==> src/rtl/boot_loader.sv <==
// Boot loader: receives a framed boot image over a byte stream, writes the
// payload words into instruction memory, verifies an XOR checksum and then
// either releases the CPU at the image entry point or holds it in error.
module boot_loader #(
  parameter logic [7:0]  MAGIC     = 8'hA5,
  parameter int          MAX_WORDS = 1024,
  parameter logic [63:0] BASE_ADDR = 64'h0
) (
  input  logic        clk,
  input  logic        reset,
  input  logic        rx_valid,
  input  logic [7:0]  rx_data,
  output logic        rx_ready,
  output logic        imem_we,
  output logic [63:0] imem_addr,
  output logic [31:0] imem_wdata,
  output logic        cpu_reset,
  output logic [63:0] boot_pc,
  output logic        done,
  output logic        error
);

  localparam int          KW   = (MAX_WORDS > 1) ? $clog2(MAX_WORDS) : 1;
  localparam logic [31:0] MAXW = 32'(MAX_WORDS);

  typedef enum logic [2:0] {
    S_IDLE, S_LEN, S_ENTRY, S_DATA, S_CSUM, S_RUN, S_ERR
  } state_t;

  state_t          state_q, state_d;
  logic [1:0]      cnt_q, cnt_d;
  logic [15:0]     len_q, len_d;
  logic [31:0]     entry_q, entry_d;
  logic [31:0]     word_q, word_d;
  logic [7:0]      csum_q, csum_d;
  logic [KW-1:0]   k_q, k_d;
  logic            wr_evt;

  logic            rx_ready_q, rx_ready_d;
  logic            imem_we_q, imem_we_d;
  logic [63:0]     imem_addr_q, imem_addr_d;
  logic [31:0]     imem_wdata_q, imem_wdata_d;
  logic            cpu_reset_q, cpu_reset_d;
  logic [63:0]     boot_pc_q, boot_pc_d;
  logic            done_q, done_d;
  logic            error_q, error_d;

  logic            xfer;

  // A byte moves only on a valid/ready handshake; ready is the registered flag.
  assign xfer = rx_valid & rx_ready_q;

  // State register plus parse datapath and registered outputs.
  always_ff @(posedge clk or negedge reset) begin
    if (!reset) begin
      state_q      <= S_IDLE;
      cnt_q        <= '0;
      len_q        <= '0;
      entry_q      <= '0;
      word_q       <= '0;
      csum_q       <= '0;
      k_q          <= '0;
      rx_ready_q   <= 1'b0;
      imem_we_q    <= 1'b0;
      imem_addr_q  <= '0;
      imem_wdata_q <= '0;
      cpu_reset_q  <= 1'b1;
      boot_pc_q    <= '0;
      done_q       <= 1'b0;
      error_q      <= 1'b0;
    end else begin
      state_q      <= state_d;
      cnt_q        <= cnt_d;
      len_q        <= len_d;
      entry_q      <= entry_d;
      word_q       <= word_d;
      csum_q       <= csum_d;
      k_q          <= k_d;
      rx_ready_q   <= rx_ready_d;
      imem_we_q    <= imem_we_d;
      imem_addr_q  <= imem_addr_d;
      imem_wdata_q <= imem_wdata_d;
      cpu_reset_q  <= cpu_reset_d;
      boot_pc_q    <= boot_pc_d;
      done_q       <= done_d;
      error_q      <= error_d;
    end
  end

  // Next-state logic: field byte counting, little-endian assembly, checksum.
  always_comb begin
    state_d = state_q;
    cnt_d   = cnt_q;
    len_d   = len_q;
    entry_d = entry_q;
    word_d  = word_q;
    csum_d  = csum_q;
    k_d     = k_q;
    wr_evt  = 1'b0;
    if (xfer) begin
      unique case (state_q)
        S_IDLE: begin
          // Anything but the sync byte is silently dropped.
          if (rx_data == MAGIC) begin
            state_d = S_LEN;
            cnt_d   = '0;
            csum_d  = '0;
          end
        end
        S_LEN: begin
          csum_d = csum_q ^ rx_data;
          len_d  = {rx_data, len_q[15:8]};
          cnt_d  = cnt_q + 2'd1;
          if (cnt_q == 2'd1) begin
            cnt_d = '0;
            if (len_d == 16'd0 || {16'd0, len_d} > MAXW) state_d = S_ERR;
            else                                           state_d = S_ENTRY;
          end
        end
        S_ENTRY: begin
          csum_d  = csum_q ^ rx_data;
          entry_d = {rx_data, entry_q[31:8]};
          cnt_d   = cnt_q + 2'd1;
          if (cnt_q == 2'd3) begin
            k_d = '0;
            if (entry_d >= {16'd0, len_q}) state_d = S_ERR;
            else                           state_d = S_DATA;
          end
        end
        S_DATA: begin
          csum_d = csum_q ^ rx_data;
          word_d = {rx_data, word_q[31:8]};
          cnt_d  = cnt_q + 2'd1;
          if (cnt_q == 2'd3) begin
            wr_evt = 1'b1;
            if (32'(k_q) == {16'd0, len_q} - 32'd1) state_d = S_CSUM;
            else                                     k_d     = k_q + KW'(1);
          end
        end
        S_CSUM: begin
          if (rx_data == csum_q) state_d = S_RUN;
          else                   state_d = S_ERR;
        end
        default: ;
      endcase
    end
  end

  // Output logic: registered outputs derived from the upcoming state and write event.
  always_comb begin
    rx_ready_d   = (state_d != S_RUN) && (state_d != S_ERR);
    imem_we_d    = wr_evt;
    imem_addr_d  = imem_addr_q;
    imem_wdata_d = imem_wdata_q;
    if (wr_evt) begin
      // Address uses the index of the word just completed, before any increment.
      imem_addr_d  = BASE_ADDR + (64'(k_q) << 2);
      imem_wdata_d = word_d;
    end
    cpu_reset_d = (state_d != S_RUN);
    done_d      = (state_d == S_RUN);
    error_d     = (state_d == S_ERR);
    boot_pc_d   = boot_pc_q;
    if (state_d == S_RUN && state_q != S_RUN)
      boot_pc_d = BASE_ADDR + ({32'd0, entry_q} << 2);
  end

  assign rx_ready   = rx_ready_q;
  assign imem_we    = imem_we_q;
  assign imem_addr  = imem_addr_q;
  assign imem_wdata = imem_wdata_q;
  assign cpu_reset  = cpu_reset_q;
  assign boot_pc    = boot_pc_q;
  assign done       = done_q;
  assign error      = error_q;

endmodule

==> config.mk <==
export PLATFORM = asap7
export DESIGN_NAME = boot_loader
export DESIGN_NICKNAME = d
export VERILOG_FILES = /design/src/rtl/boot_loader.sv
export SDC_FILE = /design/constraint.sdc
export NUM_CORES = 1
export LEC_CHECK = 0
export BUFFER_PORTS_ARGS = -buffer_cell BUFx3_ASAP7_75t_R
export CORE_MARGIN = 1
export CORE_UTILIZATION = 58
export CORNER = TC
export CTS_CLUSTER_DIAMETER = 40
export DETAILED_ROUTE_END_ITERATION = 10
export GPL_TIMING_DRIVEN = 0
export PLACE_DENSITY = 0.83
export SKIP_LAST_GASP = 1
export SLEW_MARGIN = 30
export SYNTH_ARGS = -nofsm -noshare
export SYNTH_HDL_FRONTEND = slang
export SYNTH_SLANG_ARGS = --single-unit
==> constraint.sdc <==
# times in ps, capacitances in fF
create_clock -name clk -period 680 [get_ports clk]
set_input_delay 204 -clock clk [delete_from_list [all_inputs] [get_ports clk]]
set_output_delay 204 -clock clk [all_outputs]
set_load 10 [all_outputs]
## Word-level counts from Yosys, hierarchy flattened

Cells that the tools add are included.

| storage, ports and cells | value |
|---|---|
| flip-flop bits (word level) | 182 |
| bits of input ports | 11 |
| output and inout port bits | 165 |

| cells by class | value |
|---|---|
| add/subtract/negate cells | 3 |
| order comparisons | 2 |
| eq/ne operators | 18 |
| muxes and demuxes | 24 |
| bitwise operators | 2 |
| reductions and logical operators | 15 |

Operators with widths:

| cell | number |
|---|---|
| $mux 32 | 2 |
| $eq 10x32->1 | 1 |
| $ge 32x16->1 | 1 |
| $mux 10 | 3 |
| $mux 3 | 8 |
| $pmux 10 s2 | 1 |
| $sub 16x1->17 const B | 1 |
| $gt 16x11->1 const B | 1 |
| $logic_not 16->1 | 1 |
| $pmux 8 s2 | 1 |
| $pmux 3 s5 | 1 |
| $add 10x1->10 const B | 1 |
| $eq 3x3->1 const B | 3 |
| $ne 3x3->1 const B | 3 |
| $eq 8x8->1 | 1 |
| $eq 8x8->1 const B | 1 |
| $mux 8 | 1 |
| $ne 2x2->1 const B | 4 |
| $xor 8x8->8 | 1 |
| $eq 3x2->1 const B | 2 |
| $mux 2 | 3 |
| $pmux 2 s3 | 1 |
| $reduce_and 3->1 | 2 |
| $reduce_and 5->1 | 1 |
| 14 further kinds | 19 |

## Logic depth before layout (Yosys ltp)

Gate-level depths: netlist of the first run.

| logic depth | value |
|---|---|
| depth after elaboration | 8 |
| mapped depth | 13 |
| depth with buffers taken out | 10 |

## Least setup slack after synthesis of the first run

Ideal clock, no wire load.

| path | value |
|---|---|
| kind | input-to-reg |
| from | input port rx_data[6] |
| to | register boot_pc_q[10] (netlist: boot_pc[10]) |
| library setup time | 23.5 ps |
| arrival | 544.1 ps |
| path slack | 112.4 ps |
| cell stages on the path | 13 |
| cell sequence | BUFx2 > XOR2x2 > AND5x1 > AO21x1 > AO21x1 > AND5x1 > AO221x1 > OA21x2 > INVx2 > OR4x1 > BUFx6f > BUFx12f > AOI21x1 |

| between the ends | value |
|---|---|
| elaborated cells between the ends (all ways) | 16 |
| classes of those cells | order compare (2); eq/ne (3); mux (8); reduce/logical (3) |

RTL lines:

| what | line | source |
|---|---|---|
| from (decl) | 12 | `input logic [7:0] rx_data,` |
| $eq 8x8->1, on equally long branches | 141, 104 |  |
| $mux 2 / $mux 3 (equally long branches) | 141, 104 |  |
| $pmux 3 s5 (*) | 101 | `unique case (state_q)` |
| $mux 3 (*) | 100 | `if (xfer) begin` |
| net state_d[1] | 30 | `state_t state_q, state_d;` |
| $eq 3x3->1 (*) | 164 | `if (state_d == S_RUN && state_q != S_RUN)` |
| $logic_and 1x1->1 (*) | 164 |  |
| to (signal assigned) | 84 | `boot_pc_q <= boot_pc_d;` |
| to (decl) | 44 | `logic [63:0] boot_pc_q, boot_pc_d;` |

Mark *: on every way through the listed nets, which the timed path passes. The rest lies on a longest branch.
A chain may end at the register's enable or synchronous reset.

## Final worst setup path of the first run

| path | value |
|---|---|
| from | input port rx_data[6] |
| to | register boot_pc_q[28] (netlist: boot_pc[28]) |

Same word-level chain as after synthesis.

==> run summary, run 1 <==
Syn Area/Cell: 0.1426 sq um
WHS Endpoint: entry_q[0]$_DFFE_PN0P_
Largest net degree at the start of global routing: 75
Leak Pwr: 145.2 nW
Root Driver: BUFx4
Most frequent cells in the layout: DFFASRHQNx1, TIEHIx1, BUFx2
Cell type with the highest aggregate area in the netlist: DFFASRHQNx1
Number of global-route vias before repair: 8859
Crit end category: flop
H-Tree Level Count: 4
Max FO, Critical Path: 10
P per Cell Area: 5887 mW/mm^2
Reg2reg end: boot_pc[28]$_DFFE_PN0P_
Layout area overhead: 20.86%
Max Slew Vio Count: 0
Final wirelength: 2808 um
Diode count: 0
Skew final: 6.900 ps
Reg2Reg Depth: 11
Placeable core area: 238.5 sq um
Placer Congestion: 0.5897
Final net count: 1359
RSZ-0062 raised after global routing: false
Pre-Repair DR Iteration Count: 4
Via/cell ratio: 6.729
R2R Setup Slk: 178 ps
Worst Hold Class: flop to flop
Top_reg_cell synth: DFFASRHQNx1
Routed vias: 9926
Slew Limit Headroom: 0.5251
Grt ovf: 0
Status: finished clean
ANT nets after route: 0
First-pass GRT wire length: 4447 um
Synthesized area: 140.4 sq um
Std cell rows: 57
Final Setup Violations: 0
Post-synthesis sequential area ratio: 0.4778
Min-delay src: entry_q[0]$_DFFE_PN0P_
Fmax: 1.902 GHz
Synth async-reset ratio: 1.000
Setup TNS Final: 0 ps
Number of post-CTS setup repair buffers: 0
Die ar.: 308.3 sq um
Port Buffer Count: 81
Dpl hpwl: 2114 um
DR WL/cell: 1.904 um
Post-synthesis cell count: 985
I/O pin count: 176
WS Path Type: input pin to flop
Flops & latches, synth: 177
Share of layout cells above drive strength 1: 0.3248
Worst skew pair latency: 87 ps
Worst Setup Start Kind: input pin
Synth unique cells: 41
Worst slew pin tran: 152.0 ps
Design Power: 0.0009990 W
CTS tree: built
Post-synth top area share: 0.4778
Clk sink count: 177
Inserted Clock Buffers: 17
Cts hold-fix bufs: 0
Initial DRC Count: 175
Required time of the critical path: 742 ps
Die width: 17.56 um
Syn. warnings: 1
Initial Util: 0.5887
Period utilization: 0.7732
Hold depth: 1
Synth area leaders: DFFASRHQNx1, BUFx2, AOI21x1
CTS max path bufs: 2
Clk slew on worst S/H paths: 18 ps
Total global-route track usage: 0.1107
Worst vdd ir: 2575 uV
Max-cap violations: 0
Final hold violations: 0
Die Y: 17.56 um
Reg-to-reg critical path startpoint: state_q[0]$_DFF_PN0_
Crit path DAT: 588 ps
Post-route minimum period: 525.8 ps
# DRC: 0
Resized cells post-CTS: 0
## final cells by class
type | instances | area (sq um)
Tie cell | 263 | 11.50
Timing Repair Buffer | 83 | 8.048
Clock inverter | 15 | 3.135
Buffer | 156 | 12.16
Inverter | 118 | 5.205
Clock buffer | 17 | 3.368
Sequential cell | 177 | 67.10
Multi-Input combinational cell | 532 | 55.87
Tap cell | 114 | 3.324
Fill cell | 1251 | 68.80
## worst max path at each step
stage / from / endpoint / slack (ps) / cells past startpoint
3_3_place_gp: rx_data[3] / boot_pc[30]$_DFFE_PN0P_ / 75 / 13
3_5_place_dp: rx_data[6] / boot_pc[28]$_DFFE_PN0P_ / 72 / 13
2_1_floorplan: rx_data[6] / boot_pc[10]$_DFFE_PN0P_ / 112 / 13
6_report: rx_data[6] / boot_pc[28]$_DFFE_PN0P_ / 154 / 13
5_1_grt: rx_data[6] / boot_pc[22]$_DFFE_PN0P_ / 152 / 13
4_1_cts: rx_data[6] / boot_pc[28]$_DFFE_PN0P_ / 160 / 13
## synthesized netlist by cell type, drive strengths merged, types with 2 or more instances
cell,n
AND2,46
AND3,24
AND4,21
AND5,40
AO21,48
AO22,2
AO222,3
AOI21,71
AOI211,2
AOI22,2
BUF,156
DFFASRHQN,177
INV,118
NAND2,75
NAND3,2
NOR2,30
OA21,74
OA211,9
OAI21,12
OAI22,13
OR2,9
OR3,13
OR4,4
OR5,2
XNOR2,12
XOR2,12
## worst max-delay path, stage by stage
cell and delay, ps:
BUFx2 32, XOR2x2 43, AND5x1 45, AO21x1 23
AO21x1 23, AND5x1 37, AO221x1 26, OA21x2 34
INVx2 13, OR4x1 37, BUFx6f 25, BUFx12f 23
AOI21x1 14
## flip-flops by register name, indices dropped and copies added, names as in the netlist, 8 cells and up
signal and cells:
word_q 27, entry_q 32, imem_wdata 32, csum_q 8, boot_pc 32, len_q 16, imem_addr 10, k_q 10
## report_power, final
group	switching, W	internal [W]	leakage [nW]	total [W]
sequential	0.0000613	0.000330	32.2	0.000392
clock	0.000136	0.000118	7.21	0.000255
combinational	0.000209	0.000144	106	0.000353
total	0.000407	0.000592	145	0.000999
## logic make-up (layout without fill, tap and decap cells)
family,count (synthesis),count (layout),synth area share
flip-flops,177,177,0.4778
AND/OR/NAND/NOR,267,267,0.1806
buffers and inverters,274,389,0.1237
XOR/XNOR,24,24,0.02752
other,2,263,0.0006230
AO/OA/AOI/OAI,241,241,0.1898
## per-stage QoR
step	instance area [sq um]	utilization	hold slack, ps	instances	worst slack [ps]
finish	169.7	0.7115	56.09	1475	154.2
CTS	169.7	0.7115	56.17	1475	160.0
global placement	162.2	0.6802	56.21	1441	74.87
floorplan	151.8	-	53.79	1246	112.4
global route	169.7	0.7115	58.17	1475	152.0
detailed placement	163.2	0.6843	55.41	1443	72.13
## routing by layer
layer / up-vias / wire length, um / track usage
M1: 3654 / - / -
M7: - / 0 / 0
M6: 0 / 0 / 0
M5: 2 / 89 / 0.02682
M2: 5403 / 997 / 0.2711
M4: 103 / 369 / 0.03503
M3: 764 / 1351 / 0.2141
(Power assumes the default switching activity.)
==> inputs of run 2 (changes only) <==
- clock period: 680 -> 485 ps (I/O delays scaled with it)
==> run summary, run 2 (synthesis gave the netlist of run 1 again) <==
Status: finished clean (unchanged)
Worst Hold Class: flop to flop (unchanged)
Leak Pwr: 147.8 nW (was 145.2 nW)
Max-cap violations: 0 (unchanged)
Die width: 17.56 um (unchanged)
Combinational Power Share: 0.362 (was 0.353)
Non-filler cells, final: 1479 (was 1475)
Clock share of power: 0.240 (was 0.255)
Initial DRC Count: 292 (was 175)
CTS tree: built (unchanged)
Top delay family on crit path: simple AND/OR/NAND/NOR gates (unchanged)
Placeable core area: 238.5 sq um (unchanged)
Pre-Repair DR Iteration Count: 4 (unchanged)
M4 Wirelength: 362 um (was 369 um)
Clk slew on worst S/H paths: 19 ps (was 18 ps)
Most used cell, CP: BUFx6f
Most frequent cells in the layout: DFFASRHQNx1, TIEHIx1, BUFx2 (unchanged)
M3 wire len: 1351 um (unchanged)
Die Y: 17.56 um (unchanged)
Critical path's largest stage delay: 70 ps (was 45 ps)
Routed vias: 9820 (was 9926)
Diode count: 0 (unchanged)
I/O pin count: 176 (unchanged)
Std cell rows: 57 (unchanged)
CP Cell Sequence: AND4x2 > BUFx6f > XNOR2x1 > AND5x1 > AND4x1 > AND5x2 > AOI211x1 > OA21x2 > OR4x1 > BUFx6f > BUFx12f > AOI21x1 (was BUFx2 > XOR2x2 > AND5x1 > AO21x1 > AO21x1 > AND5x1 > AO221x1 > OA21x2 > INVx2 > OR4x1 > BUFx6f > BUFx12f > AOI21x1)
Layout area overhead: 20.85% (was 20.86%)
Max FO, Critical Path: 10 (unchanged)
Post-route minimum period: 473.9 ps
Worst vdd ir: 4140 uV (was 2575 uV)
Final hold violations: 0 (unchanged)
Root Driver: BUFx4 (unchanged)
Final net count: 1366 (was 1359)
Worst setup margin: 11.12 ps (was 154.2 ps)
# DRC: 0 (unchanged)
FF+latch area: 67.10 sq um (unchanged)
Skew final: 5.859 ps (was 6.900 ps)
Required time of the critical path: 550 ps (was 742 ps)
Placer Congestion: 0.5672 (was 0.5897)
Dpl hpwl: 2083 um (was 2114 um)
Slew Limit Headroom: 0.5023 (was 0.5251)
Port Buffer Count: 81 (unchanged)
Cts hold-fix bufs: 0 (unchanged)
Clk sink count: 177 (unchanged)
Share of layout cells above drive strength 1: 0.3289 (was 0.3248)
Final Setup Violations: 0 (unchanged)
Psw: 0.0005476 W (was 0.0004067 W)
Sw frac: 0.3962 (was 0.4071)
CTS max path bufs: 2 (unchanged)
Total global-route track usage: 0.1108 (was 0.1107)
Worst slew pin tran: 159.3 ps (was 152.0 ps)
Initial Util: 0.5887 (unchanged)
Worst skew pair latency: 86 ps (was 87 ps)
P per Cell Area: 8145 mW/mm^2 (was 5887 mW/mm^2)
WL M2: 959 um (was 997 um)
Via/cell ratio: 6.640 (was 6.729)
DR WL/cell: 1.864 um (was 1.904 um)
Crit path DAT: 539 ps (was 588 ps)
H-Tree Level Count: 4 (unchanged)
Worst Setup Start Kind: flop (was input pin)
Grt ovf: 0 (unchanged)
Inserted Clock Buffers: 17 (unchanged)
Max Slew Vio Count: 0 (unchanged)
ANT nets after route: 0 (unchanged)
Number of global-route vias before repair: 9025 (was 8859)
Fmax: 2.110 GHz
Layout filler cell count: 1278 (was 1251)
Final wirelength: 2757 um (was 2808 um)
Worst slack, placed: -44.75 ps (was 72.13 ps)
First-pass GRT wire length: 4475 um (was 4447 um)
WS Path Type: flop to flop (was input pin to flop)
WP buf/inv: 3 (was 4)
Period utilization: 0.9771
Placed Cells: 1443 (unchanged)
Critical path's slowest cell: DFFASRHQNx1 (was AND5x1)
Multi-input gate area: 56.22 sq um (was 55.87 sq um)
Die ar.: 308.3 sq um (unchanged)
Part of the power in registers: 0.398 (was 0.392)
P_int: 0.0008344 W (was 0.0005922 W)
Crit end category: flop (unchanged)
Largest net degree at the start of global routing: 70 (was 75)
==> run 2: changes by cell type in the layout (fill, tap and decap cells not counted), moves of 3 or more <==
cell | before | now
BUFx12f | 3 | 7
BUFx2 | 146 | 138
BUFx3 | 85 | 94
INVx6 | 1 | 4
CKINVDCx5p33 | 4 | 0
==> run 2: power by group through the flow <==
stage	Clock (W)	Sequential, W	Combinational (W)
after floorplan	0	0.000543	0.000433
after global placement	0	0.000559	0.000485
after detailed placement	0	0.000559	0.000493
after CTS	0.000333	0.000550	0.000495
after global routing	0.000345	0.000555	0.000522
final	0.000332	0.000550	0.000501
==> run 2: through the flow <==
| stage | total power, W | utilization | area, sq um | hold WS [ps] | TNS [ps] |
|---|---|---|---|---|---|
| after global placement | 0.001044 | 0.6855 | 163.5 | 55.15 | -1140 |
| after global routing | 0.001423 | 0.7115 | 169.7 | 55.55 | -6.377 |
| after detailed placement | 0.001051 | 0.6895 | 164.5 | 55.41 | -1328 |
| final | 0.001382 | 0.7115 | 169.7 | 54.46 | 0 |
| after CTS | 0.001377 | 0.7096 | 169.2 | 54.89 | 0 |
| after floorplan | 0.0009757 | - | 153.1 | 53.79 | -291.0 |
==> run 2: what timing repair did <==
item / 4_1_cts / 5_1_grt
resized for setup: 0 / 1
setup buffers: 2 / 5
endpoints found under the setup margin: 30 / 30
pin swaps: 0 / 1
hold endpoints to repair: 0 / 0
==> run 2: final timing paths <==
check,from,end,slack [ps],depth (start not counted)
worst max-delay path,len_q[2]$_DFFE_PN0P_,boot_pc[28]$_DFFE_PN0P_,11,12
worst min-delay path,word_q[6]$_DFF_PN0_,word_q[6]$_DFF_PN0_,54,1
worst max register to register,len_q[2]$_DFFE_PN0P_,boot_pc[28]$_DFFE_PN0P_,11,12
worst min register to register,word_q[6]$_DFF_PN0_,word_q[6]$_DFF_PN0_,54,1
max in group asynchronous,reset,cpu_reset$_DFF_PN1_,303,2
min in group asynchronous,reset,boot_pc[27]$_DFFE_PN0P_,63,1
==> run 2: per-layer routing <==
metal | GRT usage | part of all wire
M7 | 0 | 0
M4 | 0.02977 | 0.13
M6 | 0 | 0.0011
M5 | 0.02483 | 0.029
M3 | 0.2197 | 0.49
M2 | 0.2712 | 0.35
==> run 2: cell type report <==
cell class / instances / area share
timing repair buffer: 90 / 0.05104
sequential: 177 / 0.3954
tap: 114 / 0.01959
multi-input combinational: 532 / 0.3313
clock buffer: 18 / 0.02105
clock inverter: 11 / 0.006100
tie: 263 / 0.06779
buffer: 156 / 0.07698
inverter: 118 / 0.03076
==> inputs of run 3 (changes only) <==
- REMOVE_ABC_BUFFERS: not set -> 1
==> run summary, run 3 (synthesis gave the netlist of run 1 again) <==
Reg2Reg Depth: 12 (unchanged)
Leak Pwr: 139.8 nW (was 147.8 nW)
Layout Utilization: 0.6851 (was 0.7115)
P per Cell Area: 8385 mW/mm^2 (was 8145 mW/mm^2)
WL M2: 905 um (was 959 um)
Max FO, Critical Path: 9 (was 10)
Max-cap violations: 0 (unchanged)
WHS Endpoint: word_q[7]$_DFF_PN0_ (was word_q[6]$_DFF_PN0_)
Final net count: 1259 (was 1366)
Worst Hold Class: flop to flop (unchanged)
Die Y: 17.56 um (unchanged)
Most frequent cells in the layout: DFFASRHQNx1, TIEHIx1, INVx1 (was DFFASRHQNx1, TIEHIx1, BUFx2)
Skew final: 6.784 ps (was 5.859 ps)
Max Slew Vio Count: 0 (unchanged)
Crit end category: flop (unchanged)
Hold depth: 1 (unchanged)
Cts hold-fix bufs: 0 (unchanged)
Largest net degree at the start of global routing: 64 (was 70)
First-pass GRT wire length: 4235 um (was 4475 um)
Die width: 17.56 um (unchanged)
H-Tree Level Count: 4 (unchanged)
Worst Setup Start Kind: flop (unchanged)
Reg-to-reg critical path startpoint: len_q[10]$_DFFE_PN0P_ (was len_q[2]$_DFFE_PN0P_)
Placeable core area: 238.5 sq um (unchanged)
Share of layout cells above drive strength 1: 0.2752 (was 0.3289)
Dpl hpwl: 1893 um (was 2083 um)
Fmax: 2.075 GHz (was 2.110 GHz)
Final hold violations: 0 (unchanged)
Worst slew pin tran: 116.9 ps (was 159.3 ps)
DR WL/cell: 1.965 um (was 1.864 um)
Placer Congestion: 0.5491 (was 0.5672)
Status: finished clean (unchanged)
Final Setup Violations: 0 (unchanged)
Clk sink count: 177 (unchanged)
Via/cell ratio: 6.986 (was 6.640)
Required time of the critical path: 551 ps (was 550 ps)
CTS tree: built (unchanged)
WS Path Type: flop to flop (unchanged)
Setup TNS Final: 0 ps (unchanged)
M4 Wirelength: 367 um (was 362 um)
M3 wire len: 1323 um (was 1351 um)
R2R Setup Slk: 3 ps (was 11 ps)
Pre-Repair DR Iteration Count: 4 (unchanged)
CTS max path bufs: 2 (unchanged)
Port Buffer Count: 89 (was 81)
Design Power: 0.001370 W (was 0.001382 W)
Reg2reg end: boot_pc[20]$_DFFE_PN0P_ (was boot_pc[28]$_DFFE_PN0P_)
Period utilization: 0.9937 (was 0.9771)
RSZ-0062 raised after global routing: true
Slew Limit Headroom: 0.6346 (was 0.5023)
Std cell rows: 57 (unchanged)
Die ar.: 308.3 sq um (unchanged)
Inserted Clock Buffers: 17 (unchanged)
Post-route minimum period: 482.0 ps (was 473.9 ps)
I/O pin count: 176 (unchanged)
Worst skew pair latency: 86 ps (about the same)
ANT nets after route: 0 (unchanged)
Final wirelength: 2702 um (was 2757 um)
Crit path DAT: 548 ps (was 539 ps)
Grt ovf: 0 (unchanged)
Root Driver: BUFx4 (unchanged)
Initial Util: 0.5887 (unchanged)
# DRC: 0 (unchanged)
Initial DRC Count: 238 (was 292)
Total global-route track usage: 0.1050 (was 0.1108)
Layout area overhead: 16.37% (was 20.85%)
Min-delay src: word_q[7]$_DFF_PN0_ (was word_q[6]$_DFF_PN0_)
Number of global-route vias before repair: 8547 (was 9025)
Clk slew on worst S/H paths: 17 ps (was 19 ps)
Worst vdd ir: 3078 uV (was 4140 uV)
Routed vias: 9606 (was 9820)
Diode count: 0 (unchanged)
[run 3: cell count changes in the layout (fill, tap and decap cells not counted), moves of 2 or more]
cell,previous run,this run
BUFx3,94,112
BUFx6f,3,18
AND3x1,24,22
AND5x1,37,39
BUFx12f,7,3
INVx5,0,5
BUFx2,138,1
INVx4,4,1
AND5x2,3,1
INVx6,4,2
AND3x2,0,2
[run 3: area by class of cell]
cell class                      count  area [sq um]
Fill cell                        1193         75.10
Sequential cell                   177         67.10
Multi-Input combinational cell    534         56.18
Timing Repair Buffer              137         14.58
Tie cell                          263         11.50
Inverter                          118         5.278
Clock buffer                       20         3.820
Tap cell                          114         3.324
Clock inverter                     12         1.633
[run 3: timing repair]
action	CTS	global route
gates cloned	2	0
setup buffers	18	9
endpoints found under the setup margin	34	34
resized for setup	7	4
pin swaps	3	4
[run 3: stage by stage]
step | setup slack, ps | hold WS [ps] | cell area [sq um] | cells
floorplan | -426.8 | 53.79 | 139.7 | 1090
global placement | -576.0 | 55.03 | 150.8 | 1293
detailed placement | -153.1 | 55.31 | 154.5 | 1312
CTS | 3.057 | 55.09 | 162.0 | 1364
global route | -8.010 | 55.75 | 163.4 | 1375
finish | 3.038 | 54.69 | 163.4 | 1375
[run 3: critical path: stages (launching register included)]
cell         delay, ps
DFFASRHQNx1         93
INVx1               30
AO22x1              35
OR4x1               40
OR5x1               45
OA211x2             42
AND2x2              22
OA21x2              29
OR4x2               50
BUFx6f              22
BUFx12f             19
BUFx12f             19
AOI21x1             12
[run 3: metal layers]
metal | part of all wire | GRT usage | vias up
M1 | - | - | 3458
M2 | 0.33 | 0.2527 | 5261
M3 | 0.49 | 0.2066 | 756
M4 | 0.14 | 0.02630 | 131
M5 | 0.039 | 0.03227 | 0
M6 | 0 | 0 | 0
M7 | 0 | 0 | -
[run 3: how the worst max path moves through the flow]
stage / from / end
final: len_q[10]$_DFFE_PN0P_ / boot_pc[20]$_DFFE_PN0P_
after global routing: len_q[4]$_DFFE_PN0P_ / boot_pc[20]$_DFFE_PN0P_
after CTS: len_q[4]$_DFFE_PN0P_ / boot_pc[8]$_DFFE_PN0P_
after detailed placement: rx_data[3] / boot_pc[22]$_DFFE_PN0P_
after global placement: rx_valid / boot_pc[23]$_DFFE_PN0P_
after floorplan: rx_valid / boot_pc[10]$_DFFE_PN0P_
[run 3: where the power goes]
part / switching, W / total [W] / internal (W) / leakage, nW
Combinational: 0.000269 / 0.000452 / 0.000183 / 100
Clock: 0.000175 / 0.000351 / 0.000176 / 7.14
Sequential: 0.000104 / 0.000568 / 0.000463 / 32.2
